## src/rtl/kgp_isa_pkg.sv

```systemverilog
// KGP-RISC ISA constants shared by the ALU issue controller and its decoder.
// Opcodes, ALU mode encodings and the issue FSM state type.
package kgp_isa_pkg;

  localparam logic [5:0] OP_RTYPE = 6'h00;
  localparam logic [5:0] OP_ADDI  = 6'h01;
  localparam logic [5:0] OP_ANDI  = 6'h02;
  localparam logic [5:0] OP_ORI   = 6'h03;
  localparam logic [5:0] OP_XORI  = 6'h04;
  localparam logic [5:0] OP_LEA   = 6'h05;

  localparam logic [3:0] ALU_ADD    = 4'd0;
  localparam logic [3:0] ALU_SUB    = 4'd1;
  localparam logic [3:0] ALU_AND    = 4'd2;
  localparam logic [3:0] ALU_OR     = 4'd3;
  localparam logic [3:0] ALU_XOR    = 4'd4;
  localparam logic [3:0] ALU_NOT    = 4'd5;
  localparam logic [3:0] ALU_SLL    = 4'd6;
  localparam logic [3:0] ALU_SRL    = 4'd7;
  localparam logic [3:0] ALU_SRA    = 4'd8;
  localparam logic [3:0] ALU_SLA    = 4'd9;
  localparam logic [3:0] ALU_ADDSH2 = 4'd10;

  // Highest funct value an R-type instruction may carry.
  localparam logic [3:0] ALU_RTYPE_MAX = ALU_SLA;

  typedef enum logic [1:0] {
    IDLE   = 2'd0,
    DECODE = 2'd1,
    EXEC   = 2'd2,
    WB     = 2'd3
  } state_e;

endpackage

```

## src/rtl/alu_ctrl_decode.sv

```systemverilog
// Combinational instruction decoder for the ALU issue controller.
// Maps opcode/funct to ALU mode, destination register and operand source.
module alu_ctrl_decode
  import kgp_isa_pkg::*;
(
  input  logic [5:0] opcode_i,
  input  logic [3:0] funct_i,
  input  logic [4:0] rt_i,
  input  logic [4:0] rd_i,
  output logic [3:0] mode_o,
  output logic [4:0] dest_o,
  output logic       use_imm_o,
  output logic       illegal_o
);

  always_comb begin
    mode_o    = ALU_ADD;
    dest_o    = rt_i;
    use_imm_o = 1'b1;
    illegal_o = 1'b0;
    unique case (1'b1)
      (opcode_i == OP_RTYPE): begin
        mode_o    = funct_i;
        dest_o    = rd_i;
        use_imm_o = 1'b0;
        illegal_o = (funct_i > ALU_RTYPE_MAX);
      end
      (opcode_i == OP_ADDI): mode_o = ALU_ADD;
      (opcode_i == OP_ANDI): mode_o = ALU_AND;
      (opcode_i == OP_ORI):  mode_o = ALU_OR;
      (opcode_i == OP_XORI): mode_o = ALU_XOR;
      (opcode_i == OP_LEA):  mode_o = ALU_ADDSH2;
      default:               illegal_o = 1'b1;
    endcase
  end

endmodule

```

## src/rtl/alu_issue_ctrl.sv

```systemverilog
// Multi-cycle execute controller driving the KGP-RISC ALU and register file.
// One instruction per four cycles: IDLE -> DECODE -> EXEC -> WB.
module alu_issue_ctrl
  import kgp_isa_pkg::*;
#(
  parameter int DATA_W  = 32,
  parameter int REG_AW  = 5,
  parameter bit R0_ZERO = 1'b1
) (
  input  logic              clk,
  input  logic              rst,
  input  logic              in_valid,
  output logic              in_ready,
  input  logic [31:0]       instr,
  output logic [REG_AW-1:0] rf_raddr1,
  output logic [REG_AW-1:0] rf_raddr2,
  input  logic [DATA_W-1:0] rf_rdata1,
  input  logic [DATA_W-1:0] rf_rdata2,
  output logic [DATA_W-1:0] alu_op1,
  output logic [DATA_W-1:0] alu_op2,
  output logic [3:0]        alu_mode,
  output logic              alu_en,
  input  logic [DATA_W-1:0] alu_out,
  output logic              rf_we,
  output logic [REG_AW-1:0] rf_waddr,
  output logic [DATA_W-1:0] rf_wdata,
  output logic              zero_flag,
  output logic              sign_flag,
  output logic              illegal
);

  state_e st_q, st_d;

  logic [31:0]       instr_q;
  logic [DATA_W-1:0] op1_q, op2_q, res_q;
  logic [3:0]        mode_q;
  logic [REG_AW-1:0] dest_q;
  logic              zf_q, sf_q;

  logic [3:0]        dec_mode;
  logic [4:0]        dec_dest;
  logic              dec_use_imm;
  logic              dec_ill;
  logic [DATA_W-1:0] imm_sx;

  alu_ctrl_decode u_dec (
    .opcode_i  (instr_q[31:26]),
    .funct_i   (instr_q[3:0]),
    .rt_i      (instr_q[20:16]),
    .rd_i      (instr_q[15:11]),
    .mode_o    (dec_mode),
    .dest_o    (dec_dest),
    .use_imm_o (dec_use_imm),
    .illegal_o (dec_ill)
  );

  assign imm_sx = {{(DATA_W-16){instr_q[15]}}, instr_q[15:0]};

  always_ff @(posedge clk) begin
    if (rst) st_q <= IDLE;
    else     st_q <= st_d;
  end

  always_comb begin
    st_d = st_q;
    unique case (st_q)
      IDLE:    if (in_valid) st_d = DECODE;
      DECODE:  st_d = dec_ill ? IDLE : EXEC;
      EXEC:    st_d = WB;
      WB:      st_d = IDLE;
      default: st_d = IDLE;
    endcase
  end

  // Pulses are masked by rst so an aborted instruction leaves no trace.
  always_comb begin
    in_ready  = (st_q == IDLE);
    alu_en    = (st_q == EXEC);
    illegal   = (st_q == DECODE) && dec_ill && !rst;
    rf_we     = (st_q == WB) && !rst &&
                !(R0_ZERO && (dest_q == '0));
    rf_raddr1 = '0;
    rf_raddr2 = '0;
    if (st_q == DECODE) begin
      rf_raddr1 = REG_AW'(instr_q[25:21]);
      rf_raddr2 = REG_AW'(instr_q[20:16]);
    end
  end

  always_ff @(posedge clk) begin
    if (rst) begin
      instr_q <= '0;
      op1_q   <= '0;
      op2_q   <= '0;
      mode_q  <= '0;
      dest_q  <= '0;
      res_q   <= '0;
      zf_q    <= 1'b0;
      sf_q    <= 1'b0;
    end else begin
      if (st_q == IDLE && in_valid)
        instr_q <= instr;
      if (st_q == DECODE && !dec_ill) begin
        op1_q  <= rf_rdata1;
        op2_q  <= dec_use_imm ? imm_sx : rf_rdata2;
        mode_q <= dec_mode;
        dest_q <= REG_AW'(dec_dest);
      end
      if (st_q == EXEC)
        res_q <= alu_out;
      if (st_q == WB) begin
        zf_q <= (res_q == '0);
        sf_q <= res_q[DATA_W-1];
      end
    end
  end

  assign alu_op1   = op1_q;
  assign alu_op2   = op2_q;
  assign alu_mode  = mode_q;
  assign rf_waddr  = dest_q;
  assign rf_wdata  = res_q;
  assign zero_flag = zf_q;
  assign sign_flag = sf_q;

endmodule

```

## config.mk

```make
export PLATFORM = asap7
export DESIGN_NAME = alu_issue_ctrl
export DESIGN_NICKNAME = d
export VERILOG_FILES = /design/src/rtl/kgp_isa_pkg.sv /design/src/rtl/alu_ctrl_decode.sv /design/src/rtl/alu_issue_ctrl.sv
export SDC_FILE = /design/constraint.sdc
export NUM_CORES = 1
export LEC_CHECK = 0
export BUFFER_PORTS_ARGS = -buffer_cell BUFx2_ASAP7_75t_R
export CORE_ASPECT_RATIO = 0.6
export CORE_MARGIN = 1
export CORE_UTILIZATION = 50
export CORNER = WC
export CTS_CLUSTER_SIZE = 28
export DETAILED_ROUTE_END_ITERATION = 6
export PLACE_DENSITY_LB_ADDON = 0.12
export SKIP_LAST_GASP = 1
export SLEW_MARGIN = 40
export SYNTH_ARGS = -nofsm -noshare
export SYNTH_HDL_FRONTEND = slang
export SYNTH_HIERARCHICAL = 1
export SYNTH_MINIMUM_KEEP_SIZE = 0
export SYNTH_SLANG_ARGS = --single-unit
```

## constraint.sdc

```tcl
# times in ps, capacitances in fF
create_clock -name clk -period 1220 [get_ports clk]
set_input_delay 183 -clock clk [delete_from_list [all_inputs] [get_ports clk]]
set_output_delay 183 -clock clk [all_outputs]
set_load 2 [all_outputs]
```

==> flow_metrics.env, run 1 <==
export IMPL_status="completed"
export IMPL_unrepaired_setup_endpoints_after_global_routing="false"
export IMPL_route_m4_wl_microns=323
export IMPL_initialDrtViolationCount=209
export IMPL_num_cts_buffers=17
export IMPL_synth_top_area_frac=0.402
export IMPL_cp_cell_sequence="INVx1 -> NAND2x1 -> NOR2x1 -> BUFx2"
export IMPL_post_synth_top_count_cell="INVx1"
export IMPL_drtPass1Iterations=4
export IMPL_postSynthRegisterBits=141
export IMPL_finalHoldViolations=0
export IMPL_worst_setup_path_end_kind="output port"
export IMPL_grt_usage=0.104
export IMPL_whs_ps=85.4
export IMPL_n_fill_cell=1024
export IMPL_routedLengthm2_microns=883
export IMPL_vdd_ir_drop_worst_v=0.00105
export IMPL_m3WireLength_microns=950
export IMPL_holdBufCountCts=0
export IMPL_floorplan_die_area_sq_um=267
export IMPL_post_cts_resized=0
export IMPL_critPathKind="reg -> out"
export IMPL_critPathBufInv=2
export IMPL_flow_area_growth_from_synthesis_pct=13.4
export IMPL_post_dp_hpwl_microns=1710
export IMPL_clock_latency_of_the_later_clocked_register_in_the_worst_skew_pair_ps=124
export IMPL_tightest_slew_ps=182
export IMPL_final_period_utilization=0.587
export IMPL_synth_seq_area_share=0.402
export IMPL_worstPathMaxFanout=39
export IMPL_min_delay_path_depth=1
export IMPL_postPlaceCellArea_sq_um=109
export IMPL_synth_main_ff_cell="DFFHQNx1"
export IMPL_cts_num_sinks=141
export IMPL_pre_cts_slack_ps=585
export IMPL_maxCapViolCount=0
export IMPL_ff2ff_path_depth=10
export IMPL_max_slew_margin_rel=0.433
export IMPL_clock_root_buffer="BUFx4"
export IMPL_num_antenna_cells=0
export IMPL_postSynthCellCount=814
export IMPL_fin_worst_skew_ps=7.91
export IMPL_setup_violations=0
export IMPL_utilization=0.582
export IMPL_post_cts_setup_buffer_count=0
export IMPL_grt_overflow=0
export IMPL_nets=1067
export IMPL_r2r_end="alu_op2[19]"
export IMPL_hold_path_end="alu_op2[31]"
export IMPL_hold_path_class="reg -> reg"
export IMPL_synth_largest_area_cell="DFFHQNx1"
export IMPL_p_leak_nw=1600
export IMPL_syn_mean_instance_area_sq_um=0.126
export IMPL_place_port_buffers=251
export IMPL_mappedNetlistNets=945
export IMPL_worst_slack_ps=504
export IMPL_worst_ep_arrival_time_ps=533
export IMPL_synth_cell_type_count=24
export IMPL_final_routed_drc_violation_total=0
export IMPL_final_antenna_net_count=0
export IMPL_first_global_vias=7131
export IMPL_ctsLongestPathBuffers=2
export IMPL_floorplan_die_width_microns=20.5
export IMPL_largest_net_degree_at_the_start_of_global_routing=52
export IMPL_register_area_sq_um=41.1
export IMPL_worst_setup_hold_path_clk_slew_ps=23
export IMPL_critPathMaxStageDelay_ps=163
export IMPL_r2r_start="instr_q[29]"
export IMPL_wl_microns=2280
export IMPL_yosys_top_cells_area="DFFHQNx1 40%, OA211x2 16%, BUFx2 8.0%"
export IMPL_ioPinCount=252
export IMPL_critical_path_top_delay_family="flip-flops"
export IMPL_grt_first_pass_wirelength_microns=3500
export IMPL_critical_path_slowest_cell="DFFHQNx3"
export IMPL_fin_setup_tns_ps=0
export IMPL_synth_async_sr_flop_share=0
export IMPL_layout_cell_share_with_drive_strength_beyond_1=0.533
export IMPL_cts_tree="built"
export IMPL_rrSetupSlack_ps=574
export IMPL_gp_congestion=0.575
export IMPL_initial_utilization=0.514
export IMPL_htree_levels=4
export IMPL_vias=7380
export IMPL_timing_critical_path_required_ps=1037
export IMPL_fin_crit_ps=716
export IMPL_area_of_combinational_cells_with_multiple_inputs_sq_um=38.2
export IMPL_post_synth_instance_area_sq_um=102
export IMPL_floorplan_rows=40
export IMPL_start_kind="flip-flop"
export IMPL_routedWlPerCell_microns=2.21
export IMPL_holdCritStartpoint="alu_op2[31]"
export IMPL_core_area_sq_um=199
export IMPL_avgViaCountPerCell=7.17
export IMPL_die_height_microns=13.1
export IMPL_max_slew_violations=0
export IMPL_synthesis_yosys_warnings=33
export IMPL_p_per_area_nw_per_um2=2730
export IMPL_final_cell_area_sq_um=116
export IMPL_post_synth_most_frequent_cells="154 x INVx1, 141 x DFFHQNx1, 139 x OA211x2"
export IMPL_timing_fmax_ghz=1.40
==> power breakdown <==
part / switching [mW] / internal, mW
clock: 0.0427 / 0.0817
sequential: 0.00505 / 0.122
combinational: 0.0305 / 0.0326
==> layout make-up <==
type                       count  share of cell area
sequential                   141               0.355
multi-input combinational    350               0.330
timing repair buffer         270               0.180
inverter                     156              0.0598
clock buffer                  28              0.0519
tap                           80              0.0201
clock inverter                 4             0.00252
==> logic make-up (layout without fill, tap and decap cells) <==
kind of cell / Yosys count / in the layout / synth area share
buf+inv: 323 / 458 / 0.223
compound gates: 237 / 237 / 0.272
flops: 141 / 141 / 0.402
simple gates: 113 / 113 / 0.102
==> metal layers <==
metal | up-vias | GRT usage | part of all wire
M4 | 165 | 0.0610 | 0.14
M3 | 532 | 0.184 | 0.42
M7 | - | 0 | 0.00044
M1 | 2830 | - | -
M2 | 3849 | 0.233 | 0.39
M6 | 2 | 0 | 0
M5 | 2 | 0.0374 | 0.052
==> how the worst max path moves through the flow <==
stage                           start      endpoint  depth (start not counted)
final                         st_q[0]  rf_raddr1[4]                          4
after global routing          st_q[0]  rf_raddr1[4]                          4
after CTS                     st_q[0]  rf_raddr1[4]                          4
after detailed placement          rst       illegal                          5
after global placement    instr_q[31]   alu_mode[3]                          8
after floorplan                   rst       illegal                          4
==> flip-flops by register name, summed over array words and instances, names as in the netlist <==
register,cells
rf_waddr,5
sign_flag,1
instr_q,32
zero_flag,1
rf_wdata,32
alu_op2,32
st_q,2
alu_mode,4
alu_op1,32
==> cells in the final DEF (no fill, tap or decap) <==
cell        n
AND2x2      7
AND3x1      9
AND4x1      9
AND5x1      4
AO21x1     55
AO21x2      5
AO221x1     1
AO32x1      2
AOI211x1   32
BUFx10     22
BUFx12      1
BUFx12f     2
BUFx2     255
BUFx24      3
BUFx3       5
BUFx4       2
BUFx4f      2
BUFx6f      6
DFFHQNx1  140
DFFHQNx3    1
INVx1     152
INVx2       1
INVx3       7
NAND2x1    31
NAND2x2     1
NOR2x1      5
NOR3x2      1
OA211x2   139
OA21x2      3
OR2x2      43
OR3x1       3
==> through the flow <==
stage / std cells / total power [mW]
2_1_floorplan: 814 / 0.188
3_3_place_gp: 983 / 0.192
3_5_place_dp: 995 / 0.195
4_1_cts: 1027 / 0.317
5_1_grt: 1029 / 0.325
6_report: 1029 / 0.317
No activity file was read; power rests on OpenSTA's default activity.
==> run 2: changes to the inputs <==
--- a/config.mk
+++ b/config.mk
@@ -8,7 +8,7 @@
 export BUFFER_PORTS_ARGS = -buffer_cell BUFx2_ASAP7_75t_R
 export CORE_ASPECT_RATIO = 0.6
 export CORE_MARGIN = 1
-export CORE_UTILIZATION = 50
+export CORE_UTILIZATION = 48
 export CORNER = WC
 export CTS_CLUSTER_SIZE = 28
 export DETAILED_ROUTE_END_ITERATION = 6
==> constraint.sdc (replaced) <==
# times in ps, capacitances in fF
create_clock -name clk -period 624 [get_ports clk]
set_input_delay 93.6 -clock clk [delete_from_list [all_inputs] [get_ports clk]]
set_output_delay 93.6 -clock clk [all_outputs]
set_load 2 [all_outputs]
==> flow_metrics.env, run 2 (same netlist as run 1, synthesis figures left out) <==
export IMPL_drtPass1Iterations=4
export IMPL_holdBufCountCts=0
export IMPL_floorplan_die_area_sq_um=277
export IMPL_fin_setup_tns_ps=0
export IMPL_worstPathMaxFanout=5
export IMPL_routedWlPerCell_microns=2.18
export IMPL_r2r_end="alu_op2[29]"
export IMPL_timing_critical_path_required_ps=530
export IMPL_place_port_buffers=251
export IMPL_fin_crit_ps=568
export IMPL_first_global_vias=7005
export IMPL_layout_common_cells="266 x BUFx2, 152 x INVx1, 140 x DFFHQNx1"
export IMPL_critical_path_slowest_cell="DFFHQNx1"
export IMPL_grt_first_pass_wirelength_microns=3480
export IMPL_start_kind="flip-flop"
export IMPL_fin_worst_skew_ps=7.61
export IMPL_worst_setup_hold_path_clk_slew_ps=22
export IMPL_final_period_utilization=0.910
export IMPL_initialDrtViolationCount=160
export IMPL_min_delay_path_depth=2
export IMPL_rrSetupSlack_ps=108
export IMPL_whs_ps=19.4
export IMPL_layout_cell_share_with_drive_strength_beyond_1=0.533
export IMPL_clock_latency_of_the_later_clocked_register_in_the_worst_skew_pair_ps=124
export IMPL_final_routed_drc_violation_total=0
export IMPL_timing_fmax_ghz=1.76
export IMPL_worst_ep_arrival_time_ps=475
export IMPL_floorplan_die_width_microns=20.8
export IMPL_grt_overflow=0
export IMPL_max_slew_violations=0
export IMPL_layout_cells_most_common="BUFx2"
export IMPL_tightest_slew_ps=183
export IMPL_route_m4_wl_microns=292
export IMPL_largest_net_degree_at_the_start_of_global_routing=48
export IMPL_setup_violations=0
export IMPL_hold_path_class="in -> reg"
export IMPL_htree_levels=4
export IMPL_ff2ff_path_depth=9
export IMPL_core_area_sq_um=208
export IMPL_finalHoldViolations=0
export IMPL_hold_path_end="instr_q[5]"
export IMPL_grt_usage=0.0979
export IMPL_avgViaCountPerCell=7.09
export IMPL_initial_utilization=0.491
export IMPL_r2r_start="instr_q[31]"
export IMPL_cts_tree="built"
export IMPL_flow_area_growth_from_synthesis_pct=12.1
export IMPL_cp_cell_sequence="INVx1 -> NOR3x2 -> AND4x2 -> AO221x1 -> AND4x1 -> BUFx2"
export IMPL_critPathBufInv=2
export IMPL_final_antenna_net_count=0
export IMPL_worst_setup_path_end_kind="output port"
export IMPL_post_dp_hpwl_microns=1650
export IMPL_critical_path_top_delay_family="simple AND/OR/NAND/NOR gates"
export IMPL_critPathKind="reg -> out"
export IMPL_vias=7292
export IMPL_clock_root_buffer="BUFx4"
export IMPL_ctsLongestPathBuffers=2
export IMPL_p_leak_nw=1560
export IMPL_routedLengthm2_microns=892
export IMPL_critPathMaxStageDelay_ps=74
export IMPL_wl_microns=2240
export IMPL_unrepaired_setup_endpoints_after_global_routing="false"
export IMPL_power_total_uw=597
export IMPL_p_per_area_nw_per_um2=5210
export IMPL_num_cts_buffers=17
export IMPL_gp_congestion=0.544
export IMPL_nets=1066
export IMPL_floorplan_rows=41
export IMPL_vdd_ir_drop_worst_v=0.00226
export IMPL_status="completed"
export IMPL_m3WireLength_microns=925
export IMPL_n_fill_cell=1121
export IMPL_holdCritStartpoint="instr[5]"
export IMPL_num_antenna_cells=0
export IMPL_die_height_microns=13.3
export IMPL_maxCapViolCount=0
export IMPL_max_slew_margin_rel=0.427
export IMPL_cts_num_sinks=141
export IMPL_ioPinCount=252
export IMPL_utilization=0.550
## run 2: area by class of cell
cell class | instances | area [sq um] | area share
clock inverters | 1 | 0.0729 | 0.000637
repair buffers | 269 | 20.1 | 0.175
well taps | 82 | 2.39 | 0.0209
flip-flops and latches | 141 | 41.1 | 0.359
clock buffers | 30 | 5.66 | 0.0494
multi-input cells | 350 | 38.2 | 0.334
inverters | 156 | 6.94 | 0.0606
## run 2: power breakdown
group | total [mW] | switching (mW) | internal [mW]
Combinational | 0.123 | 0.0598 | 0.0619
Clock | 0.225 | 0.0795 | 0.145
Sequential | 0.249 | 0.00898 | 0.240
Total | 0.597 | 0.148 | 0.447
## run 2: how the worst max path moves through the flow
stage / cells past startpoint / startpoint / end
5_1_grt: 6 / instr_q[30] / illegal
2_1_floorplan: 11 / instr_q[29] / alu_op1[26]
3_5_place_dp: 9 / instr_q[31] / alu_op2[24]
4_1_cts: 6 / instr_q[31] / illegal
3_3_place_gp: 8 / instr_q[31] / alu_op1[26]
6_report: 6 / instr_q[31] / illegal
## run 2: routing by layer
metal / vias up / GRT usage / share of wire
M5: 0 / 0.0427 / 0.059
M4: 161 / 0.0574 / 0.13
M1: 2827 / - / -
M7: - / 0 / 0
M3: 516 / 0.167 / 0.41
M6: 0 / 0 / 0
M2: 3788 / 0.221 / 0.40
## run 2: repair_timing
item,in CTS,in global routing
pin swaps,0,1
endpoints found under the setup margin,1,1
setup buffers,0,2
resized for setup,1,0
## run 2: per-stage QoR
stage / area (sq um) / setup slack [ps] / std cells
floorplan: 102 / 129 / 814
global placement: 108 / 71.6 / 991
detailed placement: 108 / 63.0 / 994
CTS: 114 / 17.5 / 1025
global route: 114 / 30.2 / 1029
finish: 114 / 55.9 / 1029
==> run 3: changes to the inputs <==
--- a/config.mk
+++ b/config.mk
@@ -6,7 +6,7 @@
 export NUM_CORES = 1
 export LEC_CHECK = 0
 export BUFFER_PORTS_ARGS = -buffer_cell BUFx2_ASAP7_75t_R
-export CORE_ASPECT_RATIO = 0.6
+export CORE_ASPECT_RATIO = 0.8
 export CORE_MARGIN = 1
 export CORE_UTILIZATION = 48
 export CORNER = WC
==> flow_metrics.env, run 3 (same netlist as run 1, synthesis figures left out) <==
export IMPL_ioPinCount=252
export IMPL_num_cts_buffers=17
export IMPL_tightest_slew_ps=178
export IMPL_initialDrtViolationCount=177
export IMPL_die_height_microns=15.0
export IMPL_layout_cell_share_with_drive_strength_beyond_1=0.530
export IMPL_comb_power_share=0.200
export IMPL_grt_first_pass_wirelength_microns=3380
export IMPL_worst_ep_arrival_time_ps=646
export IMPL_worst_setup_hold_path_clk_slew_ps=26
export IMPL_largest_net_degree_at_the_start_of_global_routing=80
export IMPL_p_leak_nw=1560
export IMPL_holdCritStartpoint="instr[6]"
export IMPL_post_cts_setup_buffer_count=0
export IMPL_htree_levels=4
export IMPL_holdBufCountCts=0
export IMPL_grt_overflow=0
export IMPL_status="completed"
export IMPL_hold_path_end="instr_q[6]"
export IMPL_cts_tree="built"
export IMPL_layout_cells_most_common="BUFx2"
export IMPL_min_delay_path_depth=2
export IMPL_fin_setup_tns_ps=0
export IMPL_p_per_area_nw_per_um2=5270
export IMPL_unrepaired_setup_endpoints_after_global_routing="false"
export IMPL_floorplan_rows=48
export IMPL_final_antenna_net_count=0
export IMPL_ctsLongestPathBuffers=2
export IMPL_critPathKind="reg -> reg"
export IMPL_vdd_ir_drop_worst_v=0.00274
export IMPL_floorplan_die_area_sq_um=276
export IMPL_p_seq_frac=0.411
export IMPL_wl_microns=2180
export IMPL_pwr_share_clk=0.390
export IMPL_hold_path_class="in -> reg"
export IMPL_first_global_vias=6910
export IMPL_worstPathMaxFanout=42
export IMPL_vias=7140
export IMPL_num_antenna_cells=0
export IMPL_layout_common_cells="261 x BUFx2, 152 x INVx1, 140 x DFFHQNx1"
export IMPL_fin_crit_ps=549
export IMPL_final_period_utilization=0.880
export IMPL_timing_critical_path_required_ps=721
export IMPL_post_cts_resized=0
export IMPL_rrSetupSlack_ps=75
export IMPL_avgViaCountPerCell=6.87
export IMPL_r2r_end="alu_op1[31]"
export IMPL_setup_violations=0
export IMPL_p_int_uw=448
export IMPL_gp_congestion=0.563
export IMPL_maxCapViolCount=0
export IMPL_fin_worst_skew_ps=8.44
export IMPL_max_slew_violations=0
export IMPL_nets=1061
export IMPL_floorplan_die_width_microns=18.3
export IMPL_whs_ps=18.3
export IMPL_power_switching_share=0.258
export IMPL_routedWlPerCell_microns=2.10
export IMPL_r2r_start="instr_q[29]"
export IMPL_timing_fmax_ghz=1.82
export IMPL_final_routed_drc_violation_total=0
export IMPL_power_total_uw=606
export IMPL_initial_utilization=0.485
export IMPL_post_dp_hpwl_microns=1590
export IMPL_drtPass1Iterations=4
export IMPL_ff2ff_path_depth=8
export IMPL_cts_num_sinks=141
export IMPL_finalHoldViolations=0
export IMPL_total_switching_power_uw=156
export IMPL_max_slew_margin_rel=0.444
export IMPL_grt_usage=0.0938
export IMPL_clock_latency_of_the_later_clocked_register_in_the_worst_skew_pair_ps=123
export IMPL_worst_setup_path_end_kind="flip-flop"
export IMPL_place_port_buffers=251
export IMPL_flow_area_growth_from_synthesis_pct=12.5
export IMPL_core_area_sq_um=211
export IMPL_clock_root_buffer="BUFx4"
export IMPL_start_kind="flip-flop"
==> run 3: layout make-up <==
type / instances / area (sq um)
sequential: 141 / 41.1
multi-input combinational: 350 / 38.2
timing repair buffer: 264 / 19.6
tap: 96 / 2.80
clock inverter: 8 / 0.948
clock buffer: 24 / 5.34
inverter: 156 / 6.94
fill: 1162 / 95.7
==> run 3: power groups by stage <==
| stage | clock network (mW) | registers (mW) | logic, mW |
|---|---|---|---|
| finish | 0.236 | 0.249 | 0.121 |
| global route | 0.246 | 0.249 | 0.128 |
| CTS | 0.239 | 0.249 | 0.121 |
| detailed placement | 0 | 0.256 | 0.121 |
| global placement | 0 | 0.256 | 0.119 |
| floorplan | 0 | 0.254 | 0.113 |
==> run 3: critical path, cell delays in order, from the launching register on <==
cell and delay [ps]:
DFFHQNx1 74, INVx1 36, NOR3x2 38, AND4x1 38, AO221x1 53, INVx1 17, AND3x1 83, BUFx3 99
OA211x2 67
==> run 3: how the worst max path moves through the flow <==
stage | start | endpoint | depth (start not counted)
final | instr_q[29] | alu_op1[31] | 8
after global routing | instr_q[30] | alu_op1[1] | 8
after CTS | instr_q[31] | illegal | 6
after detailed placement | instr_q[29] | alu_op1[15] | 8
after global placement | instr_q[31] | alu_op1[4] | 8
after floorplan | instr_q[29] | alu_op1[26] | 11
==> run 3: per-stage QoR <==
step                setup WS (ps)   util  area (sq um)  instances
global route                 52.0  0.546           115       1039
floorplan                     129      -           102        814
CTS                          73.2  0.544           115       1037
global placement             91.6  0.514           108       1005
finish                       75.0  0.546           115       1039
detailed placement           82.3  0.514           108       1005
==> run 3: layer usage <==
| metal | share of wire | global-route usage | up-vias | wire, microns |
|---|---|---|---|---|
| M6 | 0 | 0 | 0 | 0 |
| M7 | 0 | 0 | - | 0 |
| M1 | - | - | 2818 | - |
| M5 | 0.058 | 0.0375 | 0 | 126 |
| M3 | 0.45 | 0.174 | 499 | 979 |
| M2 | 0.39 | 0.210 | 3675 | 853 |
| M4 | 0.10 | 0.0382 | 148 | 217 |
